File: config.mk
export PLATFORM = asap7
export DESIGN_NAME = audio_clock_scheduler_flat
export DESIGN_NICKNAME = d
export VERILOG_FILES = /design/src/rtl/audio_clock_scheduler_pkg.sv /design/src/rtl/audio_clock_scheduler_if.sv /design/src/rtl/audio_clock_scheduler_tick_prescaler.sv /design/src/rtl/audio_clock_scheduler.sv /design/src/flat_wrapper.sv
export SDC_FILE = /design/constraint.sdc
export NUM_CORES = 1
export LEC_CHECK = 0
export ABC_AREA = 1
export BUFFER_PORTS_ARGS = -buffer_cell BUFx2_ASAP7_75t_R
export CAP_MARGIN = 25
export CORE_MARGIN = 1.5
export CORE_UTILIZATION = 56
export CORNER = BC
export CTS_BUF_LIST = BUFx8_ASAP7_75t_R
export CTS_CLUSTER_SIZE = 8
export DETAILED_ROUTE_END_ITERATION = 10
export PLACE_DENSITY = 0.81
export SKIP_LAST_GASP = 1
export SLEW_MARGIN = 10
export SYNTH_ARGS = -nofsm -noshare
export SYNTH_HDL_FRONTEND = slang
export SYNTH_SLANG_ARGS = --single-unit
File: constraint.sdc
# times in ps, capacitances in fF
create_clock -name clk_sys -period 237 [get_ports clk_sys]
set_clock_uncertainty 15 [all_clocks]
set_input_delay 47.4 -clock clk_sys [delete_from_list [all_inputs] [get_ports clk_sys]]
set_output_delay 47.4 -clock clk_sys [all_outputs]
set_load 10 [all_outputs]
File: src/rtl/audio_clock_scheduler_pkg.sv
`default_nettype none
// ============================================================================
// Module      : audio_clk_pkg
// Description : Shared types and constants for the audio clock scheduler.
// Revision    : 1.0 - initial release
// ============================================================================
package audio_clk_pkg;

    // Default prescaler / divide-value width
    localparam int CNT_W_DEF       = 8;
    // Default number of bclk periods per channel slot
    localparam int BITS_PER_CH_DEF = 16;
    // Smallest divide value the controller will run with
    localparam int DIV_MIN         = 1;

    // Controller operating state
    typedef enum logic [1:0] {
        IDLE  = 2'd0,
        RUN   = 2'd1,
        DRAIN = 2'd2
    } state_t;

endpackage
`default_nettype wire

File: src/rtl/audio_clock_scheduler_if.sv
`default_nettype none
// ============================================================================
// Module      : audio_clock_scheduler_if
// Description : Divide-value configuration handshake (valid/ready).
// Revision    : 1.0 - initial release
// ============================================================================
interface audio_clock_scheduler_if
    import audio_clk_pkg::*;
#(
    parameter int CNT_W = CNT_W_DEF
);
    logic             cfg_valid;
    logic [CNT_W-1:0] cfg_div;
    logic             cfg_ready;

    modport master (output cfg_valid, output cfg_div, input cfg_ready);
    modport slave  (input cfg_valid, input cfg_div, output cfg_ready);
endinterface
`default_nettype wire

File: src/rtl/audio_clock_scheduler_tick_prescaler.sv
`default_nettype none
// ============================================================================
// Module      : tick_prescaler
// Description : Modulo counter 0..i_div with synchronous clear; o_tick marks
//               the terminal count.
// Revision    : 1.0 - initial release
// ============================================================================
module tick_prescaler
    import audio_clk_pkg::*;
#(
    parameter int CNT_W = CNT_W_DEF
) (
    input  wire logic             clk_sys,
    input  wire logic             rst,
    input  wire logic             i_clear,
    input  wire logic [CNT_W-1:0] i_div,
    output logic                  o_tick
);
    logic [CNT_W-1:0] r_cnt;

    // A cleared counter never ticks, so nothing downstream moves while idle
    assign o_tick = !i_clear && (r_cnt == i_div);

    // Count up, wrapping to zero on the terminal count or when cleared
    always_ff @(posedge clk_sys) begin
        if (rst || i_clear) begin
            r_cnt <= '0;
        end else if (o_tick) begin
            r_cnt <= '0;
        end else begin
            r_cnt <= r_cnt + CNT_W'(1);
        end
    end
endmodule
`default_nettype wire

File: src/rtl/audio_clock_scheduler.sv
`default_nettype none
// ============================================================================
// Module      : audio_clock_scheduler
// Description : Generates bclk / lrck and datapath strobes from clk_sys with
//               a run-time divide value that changes only on frame boundaries.
// Revision    : 1.0 - initial release
// ============================================================================
module audio_clock_scheduler
    import audio_clk_pkg::*;
#(
    parameter int CNT_W       = CNT_W_DEF,
    parameter int DEFAULT_DIV = 4,
    parameter int BITS_PER_CH = BITS_PER_CH_DEF
) (
    input  wire logic              clk_sys,
    input  wire logic              rst,
    input  wire logic              en,
    audio_clock_scheduler_if.slave cfg,
    output logic [CNT_W-1:0]       div_active,
    output logic                   bclk,
    output logic                   lrck,
    output logic                   bclk_fall_en,
    output logic                   sample_strobe,
    output logic                   busy
);
    localparam int               c_bit_w     = (BITS_PER_CH > 1) ? $clog2(BITS_PER_CH) : 1;
    localparam logic [c_bit_w-1:0] c_bit_last  = c_bit_w'(BITS_PER_CH - 1);
    localparam logic [CNT_W-1:0] c_div_reset = CNT_W'(DEFAULT_DIV);
    localparam logic [CNT_W-1:0] c_div_floor = CNT_W'(DIV_MIN);

    state_t             r_state;
    state_t             w_state_next;
    logic               w_clear;
    logic               w_tick;
    logic               w_fall;
    logic               w_wrap;
    logic               w_xfer;
    logic [CNT_W-1:0]   w_cfg_div;
    logic [CNT_W-1:0]   r_div_active;
    logic [CNT_W-1:0]   r_pend_div;
    logic               r_pending;
    logic               r_bclk;
    logic               r_lrck;
    logic               r_fall_en;
    logic               r_strobe;
    logic [c_bit_w-1:0] r_bit_cnt;

    assign div_active    = r_div_active;
    assign bclk          = r_bclk;
    assign lrck          = r_lrck;
    assign bclk_fall_en  = r_fall_en;
    assign sample_strobe = r_strobe;
    assign busy          = (r_state != IDLE);
    assign cfg.cfg_ready = !r_pending;

    // Timing is held at zero while idle and on the cycle that enters idle
    assign w_clear   = (r_state == IDLE) || (w_state_next == IDLE);
    assign w_fall    = w_tick && r_bclk;
    assign w_wrap    = (r_bit_cnt == c_bit_last);
    assign w_xfer    = cfg.cfg_valid && !r_pending;
    assign w_cfg_div = (cfg.cfg_div == '0) ? c_div_floor : cfg.cfg_div;

    tick_prescaler #(
        .CNT_W (CNT_W)
    ) u_prescaler (
        .clk_sys (clk_sys),
        .rst     (rst),
        .i_clear (w_clear),
        .i_div   (r_div_active),
        .o_tick  (w_tick)
    );

    // State register
    always_ff @(posedge clk_sys) begin
        if (rst) begin
            r_state <= IDLE;
        end else begin
            r_state <= w_state_next;
        end
    end

    // Next state: a stop only takes effect once the current frame has closed
    always_comb begin
        w_state_next = r_state;
        case (r_state)
            IDLE:    if (en) w_state_next = RUN;
            RUN:     if (!en) w_state_next = DRAIN;
            DRAIN: begin
                if (en) begin
                    w_state_next = RUN;
                end else if (r_strobe) begin
                    w_state_next = IDLE;
                end
            end
            default: w_state_next = IDLE;
        endcase
    end

    // bclk / lrck generation and the strobes aligned to bclk falling edges
    always_ff @(posedge clk_sys) begin
        if (rst) begin
            r_bclk    <= 1'b0;
            r_lrck    <= 1'b0;
            r_bit_cnt <= '0;
            r_fall_en <= 1'b0;
            r_strobe  <= 1'b0;
        end else begin
            r_fall_en <= w_fall;
            r_strobe  <= w_fall && w_wrap && r_lrck;
            if (w_clear) begin
                r_bclk    <= 1'b0;
                r_lrck    <= 1'b0;
                r_bit_cnt <= '0;
            end else if (w_tick) begin
                r_bclk <= !r_bclk;
                if (r_bclk) begin
                    if (w_wrap) begin
                        r_bit_cnt <= '0;
                        r_lrck    <= !r_lrck;
                    end else begin
                        r_bit_cnt <= r_bit_cnt + c_bit_w'(1);
                    end
                end
            end
        end
    end

    // Divide value: direct load when idle, otherwise parked until a frame ends.
    // Only a value already parked before the strobe cycle is applied there.
    always_ff @(posedge clk_sys) begin
        if (rst) begin
            r_div_active <= c_div_reset;
            r_pend_div   <= '0;
            r_pending    <= 1'b0;
        end else begin
            if (r_pending && r_strobe) begin
                r_div_active <= r_pend_div;
                r_pending    <= 1'b0;
            end
            if (w_xfer) begin
                if (r_state == IDLE) begin
                    r_div_active <= w_cfg_div;
                end else begin
                    r_pend_div <= w_cfg_div;
                    r_pending  <= 1'b1;
                end
            end
        end
    end
endmodule
`default_nettype wire

File: src/flat_wrapper.sv
// flat-port wrapper written by rule: the top's interface ports become plain ports
module audio_clock_scheduler_flat import audio_clk_pkg::*;
#(
    parameter int CNT_W       = CNT_W_DEF,
    parameter int DEFAULT_DIV = 4,
    parameter int BITS_PER_CH = BITS_PER_CH_DEF
)
  (clk_sys, rst, en, div_active, bclk, lrck, bclk_fall_en, sample_strobe, busy, cfg_cfg_valid, cfg_cfg_div, cfg_cfg_ready);
  audio_clock_scheduler_if #(.CNT_W(CNT_W)) cfg_i ();
  input  wire logic clk_sys;
  input  wire logic rst;
  input  wire logic en;
  output logic [CNT_W-1:0] div_active;
  output logic bclk;
  output logic lrck;
  output logic bclk_fall_en;
  output logic sample_strobe;
  output logic busy;
  input wire logic [$bits(cfg_i.cfg_valid)-1:0] cfg_cfg_valid;
  input wire logic [$bits(cfg_i.cfg_div)-1:0] cfg_cfg_div;
  output wire logic [$bits(cfg_i.cfg_ready)-1:0] cfg_cfg_ready;
  assign cfg_i.cfg_valid = cfg_cfg_valid;
  assign cfg_i.cfg_div = cfg_cfg_div;
  assign cfg_cfg_ready = cfg_i.cfg_ready;
  audio_clock_scheduler #(.CNT_W(CNT_W), .DEFAULT_DIV(DEFAULT_DIV), .BITS_PER_CH(BITS_PER_CH)) u_core (.clk_sys(clk_sys), .rst(rst), .en(en), .cfg(cfg_i), .div_active(div_active), .bclk(bclk), .lrck(lrck), .bclk_fall_en(bclk_fall_en), .sample_strobe(sample_strobe), .busy(busy));
endmodule
After elaboration in Yosys (flattened, before gate mapping) --
Cells that the tools add are included.
Operators by class: add/subtract/negate cells 2, eq/ne operators 4, multiplexer cells 13, bitwise gates (word level) 1, reduce and logical (&&, ||, !) cells 21
Operators by type and width (number):
- $mux 8 | 4
- $add 8x1->8 const B | 1
- $eq 8x8->1 | 1
- $logic_not 8->1 | 1
- $mux 2 | 4
- $logic_and 1x1->1 | 6
- $pmux 2 s3 | 1
- $add 4x1->4 const B | 1
- $eq 4x4->1 const B | 1
- $logic_not 1->1 | 4
- $logic_not 2->1 | 2
- $mux 4 | 1
- $reduce_and 2->1 | 2
- $reduce_or 2->1 | 2
- $mux 1 | 3
- $reduce_and 3->1 | 1
- $eq 2x1->1 const B | 1
- $eq 2x2->1 const B | 1
- $logic_or 1x1->1 | 2
- $reduce_bool 2->1 | 1
- $not 1->1 | 1
Storage, ports and cells: bits in registers 35, input bits 12, output and inout bits 14, word-level logic and storage cells 51

Logic depth before layout (Yosys ltp) --
Gate-level depths: netlist of the first run.
word-level depth 10, mapped depth 7, gate-level depth less buffers 7

By module --
Synthesis of the first run repeated with hierarchy kept, for this count alone.
Unflattened totals: cells, all modules 216, area, all modules 27.877 µm²
Modules (own cells, without submodules):
- audio_clock_scheduler | times used 1, cells each 153, area an instance 19.275 µm², sequential area each 7.873 µm²
- tick_prescaler | times used 1, cells each 63, area an instance 8.602 µm², sequential area each 2.333 µm²

Worst setup path after synthesis of the first run --
Ideal clock, no wire load.
path type register to register, start point register u_core.r_pending, end point register u_core.r_pend_div[6], setup time 10.2 ps, arrival time 190.2 ps, data required time 211.8 ps, path slack 21.7 ps, stages on the path, launching flop included 7, buffers on the path 2, clock period less this slack 215.3 ps, cells stage by stage DFFHQNx1 NAND2x1 AO21x1 BUFx3 BUFx2 NAND2x1 OA211x2
Between the ends: cells in the longest elaborated chain, start to end 3
Ends and longest elaborated chain:
- start: declaration | RTL line audio_clock_scheduler.sv:41 | logic r_pending;
- start signal: assignment | RTL line audio_clock_scheduler.sv:134 | r_pending <= 1'b0;
- start signal: assignment | RTL line audio_clock_scheduler.sv:138 | r_pending <= 1'b0;
- start signal: assignment | RTL line audio_clock_scheduler.sv:145 | r_pending <= 1'b1;
- $logic_not 1->1 | RTL line audio_clock_scheduler.sv:60 | assign w_xfer = cfg.cfg_valid && !r_pending;
- $logic_and 1x1->1 | RTL line audio_clock_scheduler.sv:60
- $reduce_and 2->1 (no source line)
- end signal: assignment | RTL line audio_clock_scheduler.sv:144 | r_pend_div <= w_cfg_div;
- end: declaration | RTL line audio_clock_scheduler.sv:40 | logic [CNT_W-1:0] r_pend_div;
No other way between the ends. A chain may end at the register's enable or synchronous reset.

Worst setup path in the final report of the first run --
start point register u_core.r_strobe (netlist: u_core.sample_strobe), end point output port sample_strobe
RTL lines:
- start: declaration | RTL line audio_clock_scheduler.sv:45 | logic r_strobe;
- start signal: assignment | RTL line audio_clock_scheduler.sv:109 | r_strobe <= w_fall && w_wrap && r_lrck;
- end: declaration | RTL line flat_wrapper.sv:17 | output logic sample_strobe;
No word-level cell between the ends.

==> summary.txt, run 1 <==
Min path
  • Hold Path Class: in2reg

Status
  • Status: complete, no violations

Timing
  • Worst hold slack: 6.71 ps
  • Setup TNS Final: 0 ps
  • RSZ-0062 raised after global routing: no
  • Max Slew Vio Count: 0
  • Final setup vio count: 0
  • Slew headroom: 66.5%
  • Final hold violation count: 0
  • Worst-margin pin slew: between 100 and 150 ps
  • Achievable Freq: about 5000 MHz
  • Post-route clock period utilization: between 80% and 90%
  • Min cycle time layout: a little over 200 ps

Global route
  • Global-route wire length before repair: about 740 um
  • Global-route track usage on M2: roughly an eighth
  • M4 GRT Util: under 10%
  • Total GRT Usage: between 5 and 6%
  • Largest net degree at the start of global routing: 19
  • Most Used Layer, Global Route: M2
  • M3 usage: between 10% and 20%
  • Gr ovfl total: 0
  • Vias in the first global route: around 1,700

Detailed routing
  • DRC: 0
  • Vias: 1,744
  • Initial drt markers: 44
  • Total iterations of the first detailed-routing run: 4
  • Wirelength per Cell: 1.45 um
  • Final WL: between 400 and 500 um
  • DRT antenna net count: 0
  • Via/cell ratio: slightly below 6

Setup path
  • Cells on worst reg2reg path: 7
  • CP startpoint: u_core.sample_strobe$_SDFF_PP0_
  • Worst path required time: 175 ps
  • Worst setup path end: sample_strobe
  • Worst Path Arrival: roughly 140 ps
  • Terminus of the critical flop-to-flop path: u_core.u_prescaler.r_cnt[7]$_SDFF_PP0_
  • Reg-to-Reg Start: u_core.u_prescaler.r_cnt[0]$_SDFF_PP0_
  • Reg2reg setup slack: 43 ps
  • Maximum fanout along the worst path: 7
  • Setup crit end kind: primary output
  • CP startpoint kind: flop
  • Crit Path Class: reg2out

Yosys
  • Synth cell types: 29
  • Post-Syn Nets: 228
  • Synth Instances: roughly 220
  • Seq/Total Area, Yosys: 36.5%
  • Post-Syn Area: 28.0 um2
  • Mean instance size in the synthesized netlist: around 0.13 um2
  • #FFs+latches synth: 35
  • Yosys synthesis warning count: 1

Floorplan
  • Die Height: roughly 10 um
  • Die ar.: a little over 100 um2
  • Core area: approximately 47 um2
  • Initial Util: between 50% and 60%
  • Die W: 10.1 um
  • Io pins: 26
  • Row cnt: 25

Placement
  • Placed Area: approximately 31 um2
  • IO buf count: 25
  • Dpl hpwl: around 350 um
  • GP Congestion: about 0.53
  • Placed insts: around 290

Clock tree
  • CTS root buf: BUFx8
  • Clock sinks: 35
  • Cts hold-fix bufs: 0
  • Clock latency on the worst-skew pair: between 30 and 40 ps
  • H-tree levels: 2
  • Clock transition at path regs: 12 ps
  • Clock buffer depth: 2
  • Post_cts resized: 0
  • Setup bufs post-CTS: 0
  • CTS tree: done
  • CTS buffer count: 5

Layout
  • Post-Layout Cell Count: between 200 and 300
  • Share of cells above drive strength 1: between 30% and 40%
  • Syn-to-layout area delta: 15.2%
  • Design Area, Final: around 32 um2
  • Final Net Count: approximately 260
  • Filler Cell Count: 273
  • Ant diodes: 0

Power and ir drop
  • Leakage power: 20.2 nW
  • PwrDens: approximately 17,000 mW/mm2
  • Maximum VDD drop: ~4.6 mV

Job
  • Max-cap check violation count: 0
Yosys cell counts (all sizes together):
| cell | n | area, um2 |
|---|---|---|
| DFFHQN | 35 | 10.2 |
| XNOR2 | 8 | 1.40 |
| NAND2 | 30 | 2.74 |
| NOR2 | 19 | 1.95 |
| AO32 | 6 | 0.700 |
| AND3 | 8 | 0.802 |
| NAND3 | 3 | 0.481 |
| NOR3 | 2 | 0.321 |
| AOI21 | 7 | 0.816 |
| OAI21 | 2 | 0.233 |
| BUF | 3 | 0.233 |
| AOI22 | 1 | 0.146 |
| OA21 | 1 | 0.102 |
| XOR2 | 12 | 1.94 |
| INV | 37 | 1.74 |
| OR2 | 2 | 0.175 |
| AO21 | 13 | 1.14 |
| OA211 | 9 | 1.05 |
| AND2 | 14 | 1.34 |
| AO221 | 1 | 0.146 |
| OR5 | 1 | 0.117 |
| AND4 | 2 | 0.204 |
state kept, by name (all words and copies together), names as in the netlist:
register                  flops
u_core.r_pending              1
u_core.bclk                   1
u_core.u_prescaler.r_cnt      8
u_core.sample_strobe          1
u_core.lrck                   1
u_core.div_active             8
u_core.r_bit_cnt              4
u_core.bclk_fall_en           1
u_core.r_state                2
u_core.r_pend_div             8
how the worst min path moves through the flow:
stage                                startpoint                               end  slack (ps)  depth (start not counted)
2_1_floorplan                               rst   u_core.div_active[0]$_SDFF_PP0_          27                          1
3_3_place_gp   u_core.r_bit_cnt[3]$_SDFFE_PP0P_  u_core.r_bit_cnt[3]$_SDFFE_PP0P_          31                          3
3_5_place_dp   u_core.r_bit_cnt[3]$_SDFFE_PP0P_  u_core.r_bit_cnt[3]$_SDFFE_PP0P_          31                          3
4_1_cts                                     rst   u_core.div_active[0]$_SDFF_PP0_           6                          2
5_1_grt                                     rst   u_core.div_active[0]$_SDFF_PP0_           6                          2
6_report                                    rst   u_core.div_active[0]$_SDFF_PP0_           7                          2
per-layer routing:
layer  wire (um)  vias to the layer above
M1             -                      735
M2           175                      900
M3           193                       88
M4            40                       21
M5            21                        0
M6             0                        0
M7             0                        -
worst max-delay path, cell delays in order (launching register included):
cell and delay [ps]:
DFFHQNx1 47, INVx1 25, BUFx2 32
metrics by stage:
step                      util [%]  total power, mW  worst slack (ps)
final                         68.0            0.534              33.1
after global placement        65.7            0.352              40.7
after global routing          68.0            0.547              27.9
after floorplan                  -            0.336              21.7
after CTS                     68.0            0.537              32.9
after detailed placement      65.7            0.352              38.5
cells in the final DEF, fill, tap and decap left out:
master / count
INVx1: 35
DFFHQNx1: 35
NAND2x1: 28
BUFx2: 25
NOR2x1: 14
AO21x1: 13
AND2x2: 12
XOR2x2: 11
OA211x2: 9
XNOR2x1: 8
AOI21x1: 7
AND3x2: 7
AO32x1: 6
NOR2x2: 5
BUFx8: 5
INVx5: 3
NAND3x1: 3
OR2x2: 2
OAI21x1: 2
NAND2x2: 2
NOR3x1: 2
AND2x4: 2
AND4x1: 2
OR5x1: 1
AOI22x1: 1
XOR2x1: 1
OA21x2: 1
AND3x1: 1
AO221x1: 1
INVx3: 1
INVx2: 1
BUFx3: 1
final cells by class:
class                   instances  area [um2]  share of cell area, %
inverters                      37        1.74                   5.38
multi-input cells             141        15.8                   49.0
flip-flops and latches         35        10.2                   31.7
repair buffers                 26        1.91                   5.93
well taps                      50        1.46                   4.52
clock buffers                   5       0.875                   2.71
clock inverters                 3       0.233                  0.724
cells by family (layout without fill, tap and decap cells):
group | after synthesis | count (layout) | synth area share [%]
xor gates and xnor gates | 20 | 20 | 11.9
AOI/OAI and AO/OA | 40 | 40 | 15.5
buffers and inverters | 40 | 71 | 7.03
and+or+nand+nor | 81 | 81 | 29.1
DFF | 35 | 35 | 36.5
power breakdown:
group	internal [mW]	switching, mW	total (mW)
sequential	0.235	0.00990	0.245
combinational	0.0425	0.0581	0.101
clock	0.102	0.0860	0.188
total	0.380	0.154	0.534
Power figures use the tool's default switching activity.
==> run 2, diff against run 1 <==
--- a/config.mk
+++ b/config.mk
@@ -9,12 +9,12 @@
 export BUFFER_PORTS_ARGS = -buffer_cell BUFx2_ASAP7_75t_R
 export CAP_MARGIN = 25
 export CORE_MARGIN = 1.5
-export CORE_UTILIZATION = 56
+export CORE_UTILIZATION = 55
 export CORNER = BC
 export CTS_BUF_LIST = BUFx8_ASAP7_75t_R
 export CTS_CLUSTER_SIZE = 8
 export DETAILED_ROUTE_END_ITERATION = 10
-export PLACE_DENSITY = 0.81
+export PLACE_DENSITY = 0.79
 export SKIP_LAST_GASP = 1
 export SLEW_MARGIN = 10
 export SYNTH_ARGS = -nofsm -noshare
==> run 2 against run 1 <==
Effect of this change: setup slack worse by 1.9 ps; largest power group unchanged; die area up 1.3%; clock power up 13%; first-iteration DRC count down 36%; critical endpoint unchanged.
==> summary.txt, run 2 (synthesis gave the netlist of run 1 again) <==
Setup path
  • Worst Path Arrival: 143 ps (+2 ps)
  • Worst path bufs/invs: 2 (unchanged)
  • Worst path top cell family by delay: buffers and inverters
  • Maximum fanout along the worst path: 7 (unchanged)
  • Crit Path Class: reg2out
  • Critical path's slowest cell: DFFHQNx1
  • CP cell instances: INVx1, BUFx2
  • CP startpoint kind: flop
  • Setup crit end kind: primary output
  • Worst path required time: 175 ps (about the same)
  • Cells on worst reg2reg path: 6 (-1)
  • Max incr delay on CP: 47 ps (about the same)
  • Critical path depth: 2 (unchanged)

Job
  • Max-cap check violation count: 0 (unchanged)

Layout
  • Most common cell after layout, fill and taps aside: INVx1
  • Final design utilization: 67.8% (-0.18 points)
  • Filler Cell Count: 257 (-5.9%)
  • Commonest non-fill, non-tap cells in the layout: INVx1 (36), DFFHQNx1 (35), NAND2x1 (28)
  • Share of cells above drive strength 1: 34.8% (-0.40 points)
  • Ant diodes: 0 (unchanged)
  • Final Net Count: 258 (unchanged)
  • Syn-to-layout area delta: 15.7%

Floorplan
  • Initial Util: 58.6% (-0.45 points)
  • Die W: 10.1 um (+0.64%)
  • Io pins: 26 (unchanged)
  • Row cnt: 25 (unchanged)
  • Die ar.: 103 um2 (+1.3%)
  • Die Height: 10.1 um (+0.64%)
  • Core area: 47.7 um2 (+0.77%)

Status
  • Status: complete, no violations

Clock tree
  • CTS buffer count: 5 (unchanged)
  • Clock buffer depth: 2 (unchanged)
  • CTS root buf: BUFx8
  • Cts hold-fix bufs: 0 (unchanged)
  • H-tree levels: 2 (unchanged)
  • Setup bufs post-CTS: 0 (unchanged)
  • Clock latency on the worst-skew pair: 36 ps (about the same)
  • Post_cts resized: 0 (unchanged)
  • Clock transition at path regs: 12 ps (about the same)
  • Clock sinks: 35 (unchanged)
  • CTS tree: done

Timing
  • Final hold violation count: 0 (unchanged)
  • Post-route clock period utilization: 86.8% (+0.81 points)
  • Final setup vio count: 0 (unchanged)
  • Min cycle time layout: 206 ps (+1.92 ps)
  • Worst-margin pin slew: 107 ps (-0.529 ps)
  • RSZ-0062 raised after global routing: no
  • Max Slew Vio Count: 0 (unchanged)
  • Setup TNS Final: 0 ps (unchanged)
  • Achievable Freq: 4860 MHz (-0.93%)
  • Slew headroom: 66.6% (+0.17 points)

Min path
  • Min-Delay Path Depth: 2 (unchanged)
  • Hold Path Class: in2reg

Global route
  • Gr ovfl total: 0 (unchanged)
  • Largest net degree at the start of global routing: 19 (unchanged)
  • Total GRT Usage: 5.96% (+0.21 points)
  • Vias in the first global route: 1,708 (-0.12%)
  • Global-route wire length before repair: 780 um (+5.0%)

Power and ir drop
  • Internal Power: 411 uW (+8.4%)
  • Sw frac: 26.3% (-2.6 points)
  • Maximum VDD drop: 4.89 mV (+7.0%)
  • PwrDens: 17,200 mW/mm2 (+4.1%)
  • Power, Total: 558 uW (+4.6%)
  • Comb power frac: 18.1% (-0.8 points)
  • Leakage power: 20.3 nW (+0.78%)
  • Clk pwr share: 38.0% (+2.7 points)
  • P_sw: 147 uW (-4.7%)
  • Power share of the sequential group: 43.9% (-2.0 points)

Detailed routing
  • Vias: 1,836 (+5.3%)
  • DRT antenna net count: 0 (unchanged)
  • Final WL: 456 um (+5.8%)
  • Wirelength per Cell: 1.54 um (+5.8%)
  • Total iterations of the first detailed-routing run: 2 (-2)
  • Via/cell ratio: 6.18 (+5.3%)
  • DRC: 0 (unchanged)
  • Initial drt markers: 28 (-36%)

Placement
  • GP Congestion: 0.534 (+1.5%)
  • Dpl hpwl: 355 um (+2.7%)
  • IO buf count: 25 (unchanged)
## run 2: cell count changes in the layout (fill, tap and decap cells not counted), sizes merged
cell,delta
INV,-2
BUF,+2
## run 2: area by class of cell
| cell class | instances | area (um2) | share of cell area [%] |
|---|---|---|---|
| inverter | 37 | 1.74 | 5.36 |
| multi-input combinational | 141 | 15.8 | 48.8 |
| tap | 50 | 1.46 | 4.50 |
| clock buffer | 7 | 1.22 | 3.78 |
| sequential | 35 | 10.2 | 31.5 |
| timing repair buffer | 26 | 1.91 | 5.90 |
| clock inverter | 1 | 0.0437 | 0.135 |
## run 2: worst paths after layout
| kind | startpoint | end | slack (ps) |
|---|---|---|---|
| worst min register to register | u_core.r_bit_cnt[3]$_SDFFE_PP0P_ | u_core.r_bit_cnt[3]$_SDFFE_PP0P_ | 32 |
| worst max-delay path | u_core.sample_strobe$_SDFF_PP0_ | sample_strobe | 31 |
| worst max register to register | u_core.r_state[1]$_SDFF_PP0_ | u_core.u_prescaler.r_cnt[2]$_SDFF_PP0_ | 42 |
| worst min-delay path | rst | u_core.div_active[0]$_SDFF_PP0_ | 7 |
## run 2: power groups by stage
| stage | sequential (mW) | combinational [mW] | clock [mW] |
|---|---|---|---|
| CTS | 0.245 | 0.102 | 0.213 |
| floorplan | 0.252 | 0.0840 | 0 |
| detailed placement | 0.252 | 0.101 | 0 |
| global placement | 0.251 | 0.100 | 0 |
| finish | 0.245 | 0.101 | 0.212 |
| global route | 0.246 | 0.106 | 0.220 |
## run 2: stage by stage
stage,instances,setup WS (ps),cell area [um2],hold WS [ps]
after CTS,297,32.8,32.4,6.45
after detailed placement,289,38.4,31.1,31.4
after global routing,297,28.8,32.4,6.17
final,297,31.2,32.4,6.58
after floorplan,216,21.7,28.0,27.1
after global placement,289,40.7,31.1,30.5
## run 2: metal layers
layer | track usage [%] | up-vias | wire length [um] | share of wire, %
M1 | - | 738 | - | -
M2 | 13.3 | 995 | 181 | 40
M3 | 11.1 | 81 | 213 | 47
M4 | 2.70 | 22 | 41 | 9.0
M5 | 2.04 | 0 | 20 | 4.4
M6 | 0 | 0 | 0 | 0
M7 | 0 | - | 0 | 0
==> run 3, diff against run 2 <==
--- a/config.mk
+++ b/config.mk
@@ -8,6 +8,7 @@
 export ABC_AREA = 1
 export BUFFER_PORTS_ARGS = -buffer_cell BUFx2_ASAP7_75t_R
 export CAP_MARGIN = 25
+export CORE_ASPECT_RATIO = 0.5
 export CORE_MARGIN = 1.5
 export CORE_UTILIZATION = 55
 export CORNER = BC
==> constraint.sdc (replaced) <==
# times in ps, capacitances in fF
create_clock -name clk_sys -period 237 [get_ports clk_sys]
set_clock_uncertainty 15 [all_clocks]
set_input_delay 23.7 -clock clk_sys [delete_from_list [all_inputs] [get_ports clk_sys]]
set_output_delay 23.7 -clock clk_sys [all_outputs]
set_load 10 [all_outputs]
==> run 3 against run 2 <==
Effect of this change: sequential power is essentially flat; clock power shrank 9.9%; register-to-register slack lost 3 ps; critical endpoint is now u_core.u_prescaler.r_cnt[6]$_SDFF_PP0_.
==> summary.txt, run 3 (synthesis gave the netlist of run 1 again) <==
Status
  • Status: complete, no violations

Timing
  • Worst-margin pin slew: 49.4 ps (-57.4 ps)
  • RSZ-0062 raised after global routing: no
  • Post-route clock period utilization: 83.6% (-3.2 points)
  • Final hold violation count: 0 (unchanged)
  • Achievable Freq: 5050 MHz (+3.8%)
  • Min cycle time layout: 198 ps (-7.57 ps)
  • Max Slew Vio Count: 0 (unchanged)
  • Setup TNS Final: 0 ps (unchanged)
  • Final setup vio count: 0 (unchanged)
  • Slew headroom: 84.6% (+18 points)

Layout
  • Final Net Count: 271 (+5.0%)
  • Post-Layout Cell Count: 296 (-0.34%)
  • Commonest non-fill, non-tap cells in the layout: BUFx2 (37), INVx1 (35), DFFHQNx1 (35)
  • Syn-to-layout area delta: 17.1%
  • FF+latch area: 10.2 um2 (unchanged)
  • Multi-input gate area: 15.8 um2 (unchanged)
  • Filler Cell Count: 272 (+5.8%)
  • Ant diodes: 0 (unchanged)
  • Design Area, Final: 32.8 um2 (+1.2%)
  • Share of cells above drive strength 1: 38.5% (+3.6 points)
  • Most common cell after layout, fill and taps aside: BUFx2

Setup path
  • Maximum fanout along the worst path: 8 (+1)
  • Worst path required time: 251 ps (+76 ps)
  • Worst Path Arrival: 212 ps (+68 ps)
  • Setup crit end kind: flop
  • Crit Path Class: reg2reg
  • CP startpoint kind: flop

Global route
  • Vias in the first global route: 1,759 (+3.0%)
  • Total GRT Usage: 5.71% (-0.25 points)
  • Global-route wire length before repair: 780 um (unchanged)
  • Gr ovfl total: 0 (unchanged)
  • Largest net degree at the start of global routing: 19 (unchanged)

Clock tree
  • CTS root buf: BUFx8
  • Setup bufs post-CTS: 0 (unchanged)
  • Post_cts resized: 0 (unchanged)
  • H-tree levels: 2 (unchanged)
  • CTS buffer count: 5 (unchanged)
  • Clock transition at path regs: 13 ps (+2 ps)
  • Clock latency on the worst-skew pair: 37 ps (about the same)
  • Cts hold-fix bufs: 12 (+12)
  • Clock buffer depth: 2 (unchanged)
  • CTS tree: done
  • Clock sinks: 35 (unchanged)

Placement
  • GP Congestion: 0.531 (-0.56%)
  • Dpl hpwl: 356 um (+0.23%)
  • Placed Area: 30.8 um2 (-1.0%)
  • IO buf count: 25 (unchanged)
  • Placed insts: 276 (-4.5%)

Detailed routing
  • Total iterations of the first detailed-routing run: 3 (+1)
  • Final WL: 459 um (+0.66%)
  • Via/cell ratio: 6.21 (+0.39%)
  • M3 wire length: 212 um (-0.47%)
  • Vias: 1,837 (+0.054%)
  • DRC: 0 (unchanged)
  • Routed wl M4: 31 um (-24%)
  • M2 wire length: 199 um (+9.9%)
  • DRT antenna net count: 0 (unchanged)
  • Initial drt markers: 27 (-3.6%)
  • Wirelength per Cell: 1.55 um (+1.0%)

Power and ir drop
  • PwrDens: 16,500 mW/mm2 (-4.3%)
  • Maximum VDD drop: 7.47 mV (+53%)
  • Leakage power: 20.8 nW (+2.4%)
  • Power, Total: 541 uW (-3.1%)

Floorplan
  • Die ar.: 105 um2 (+2.5%)
  • Core area: 48.8 um2 (+2.2%)
  • Die Height: 8.04 um (-21%)
  • Row cnt: 18 (-28%)
  • Die W: 13.1 um (+29%)
  • Io pins: 26 (unchanged)
  • Initial Util: 57.3% (-1.3 points)

Min path
  • Hold Path Class: in2reg

Job
  • Max-cap check violation count: 0 (unchanged)
[run 3: area by class of cell]
type                       instances  share of cell area (%)
timing repair buffer              39                    8.76
tap                               36                    3.20
multi-input combinational        141                    48.2
clock inverter                     3                   0.712
sequential                        35                    31.1
clock buffer                       5                    2.67
inverter                          37                    5.29
[run 3: routing by layer]
layer,global-route usage [%],part of all wire (%)
M4,2.46,6.8
M7,0,0
M5,1.91,3.3
M6,0,0
M2,12.8,43
M3,10.8,46
[run 3: final timing paths]
check,from,endpoint,slack (ps),depth (start not counted)
worst max-delay path,u_core.u_prescaler.r_cnt[0]$_SDFF_PP0_,u_core.u_prescaler.r_cnt[6]$_SDFF_PP0_,39,7
worst min register to register,u_core.r_bit_cnt[3]$_SDFFE_PP0P_,u_core.r_bit_cnt[3]$_SDFFE_PP0P_,31,3
worst min-delay path,rst,u_core.r_pending$_SDFF_PP0_,4,4
worst max register to register,u_core.u_prescaler.r_cnt[0]$_SDFF_PP0_,u_core.u_prescaler.r_cnt[6]$_SDFF_PP0_,39,7
[run 3: worst max-delay path, cell delays in order, from the launching register on]
cell      delay (ps)
DFFHQNx1          56
XNOR2x1           25
NAND2x2           13
NOR2x2            11
NAND2x2           13
NOR2x2            14
NOR2x2            17
AND3x2            24
[run 3: metrics by stage]
stage | hold WS [ps] | utilization [%] | setup slack, ps
2_1_floorplan | 3.43 | - | 21.7
3_3_place_gp | 21.2 | 63.1 | 40.9
3_5_place_dp | 20.6 | 63.1 | 36.5
4_1_cts | 4.79 | 67.1 | 39.5
5_1_grt | 4.03 | 67.1 | 32.9
6_report | 3.86 | 67.1 | 38.8
[run 3: where the power goes]
part,switching [mW],total [mW],internal (mW)
combinational,0.0593,0.105,0.0459
clock,0.0884,0.191,0.102
sequential,0.0103,0.245,0.235
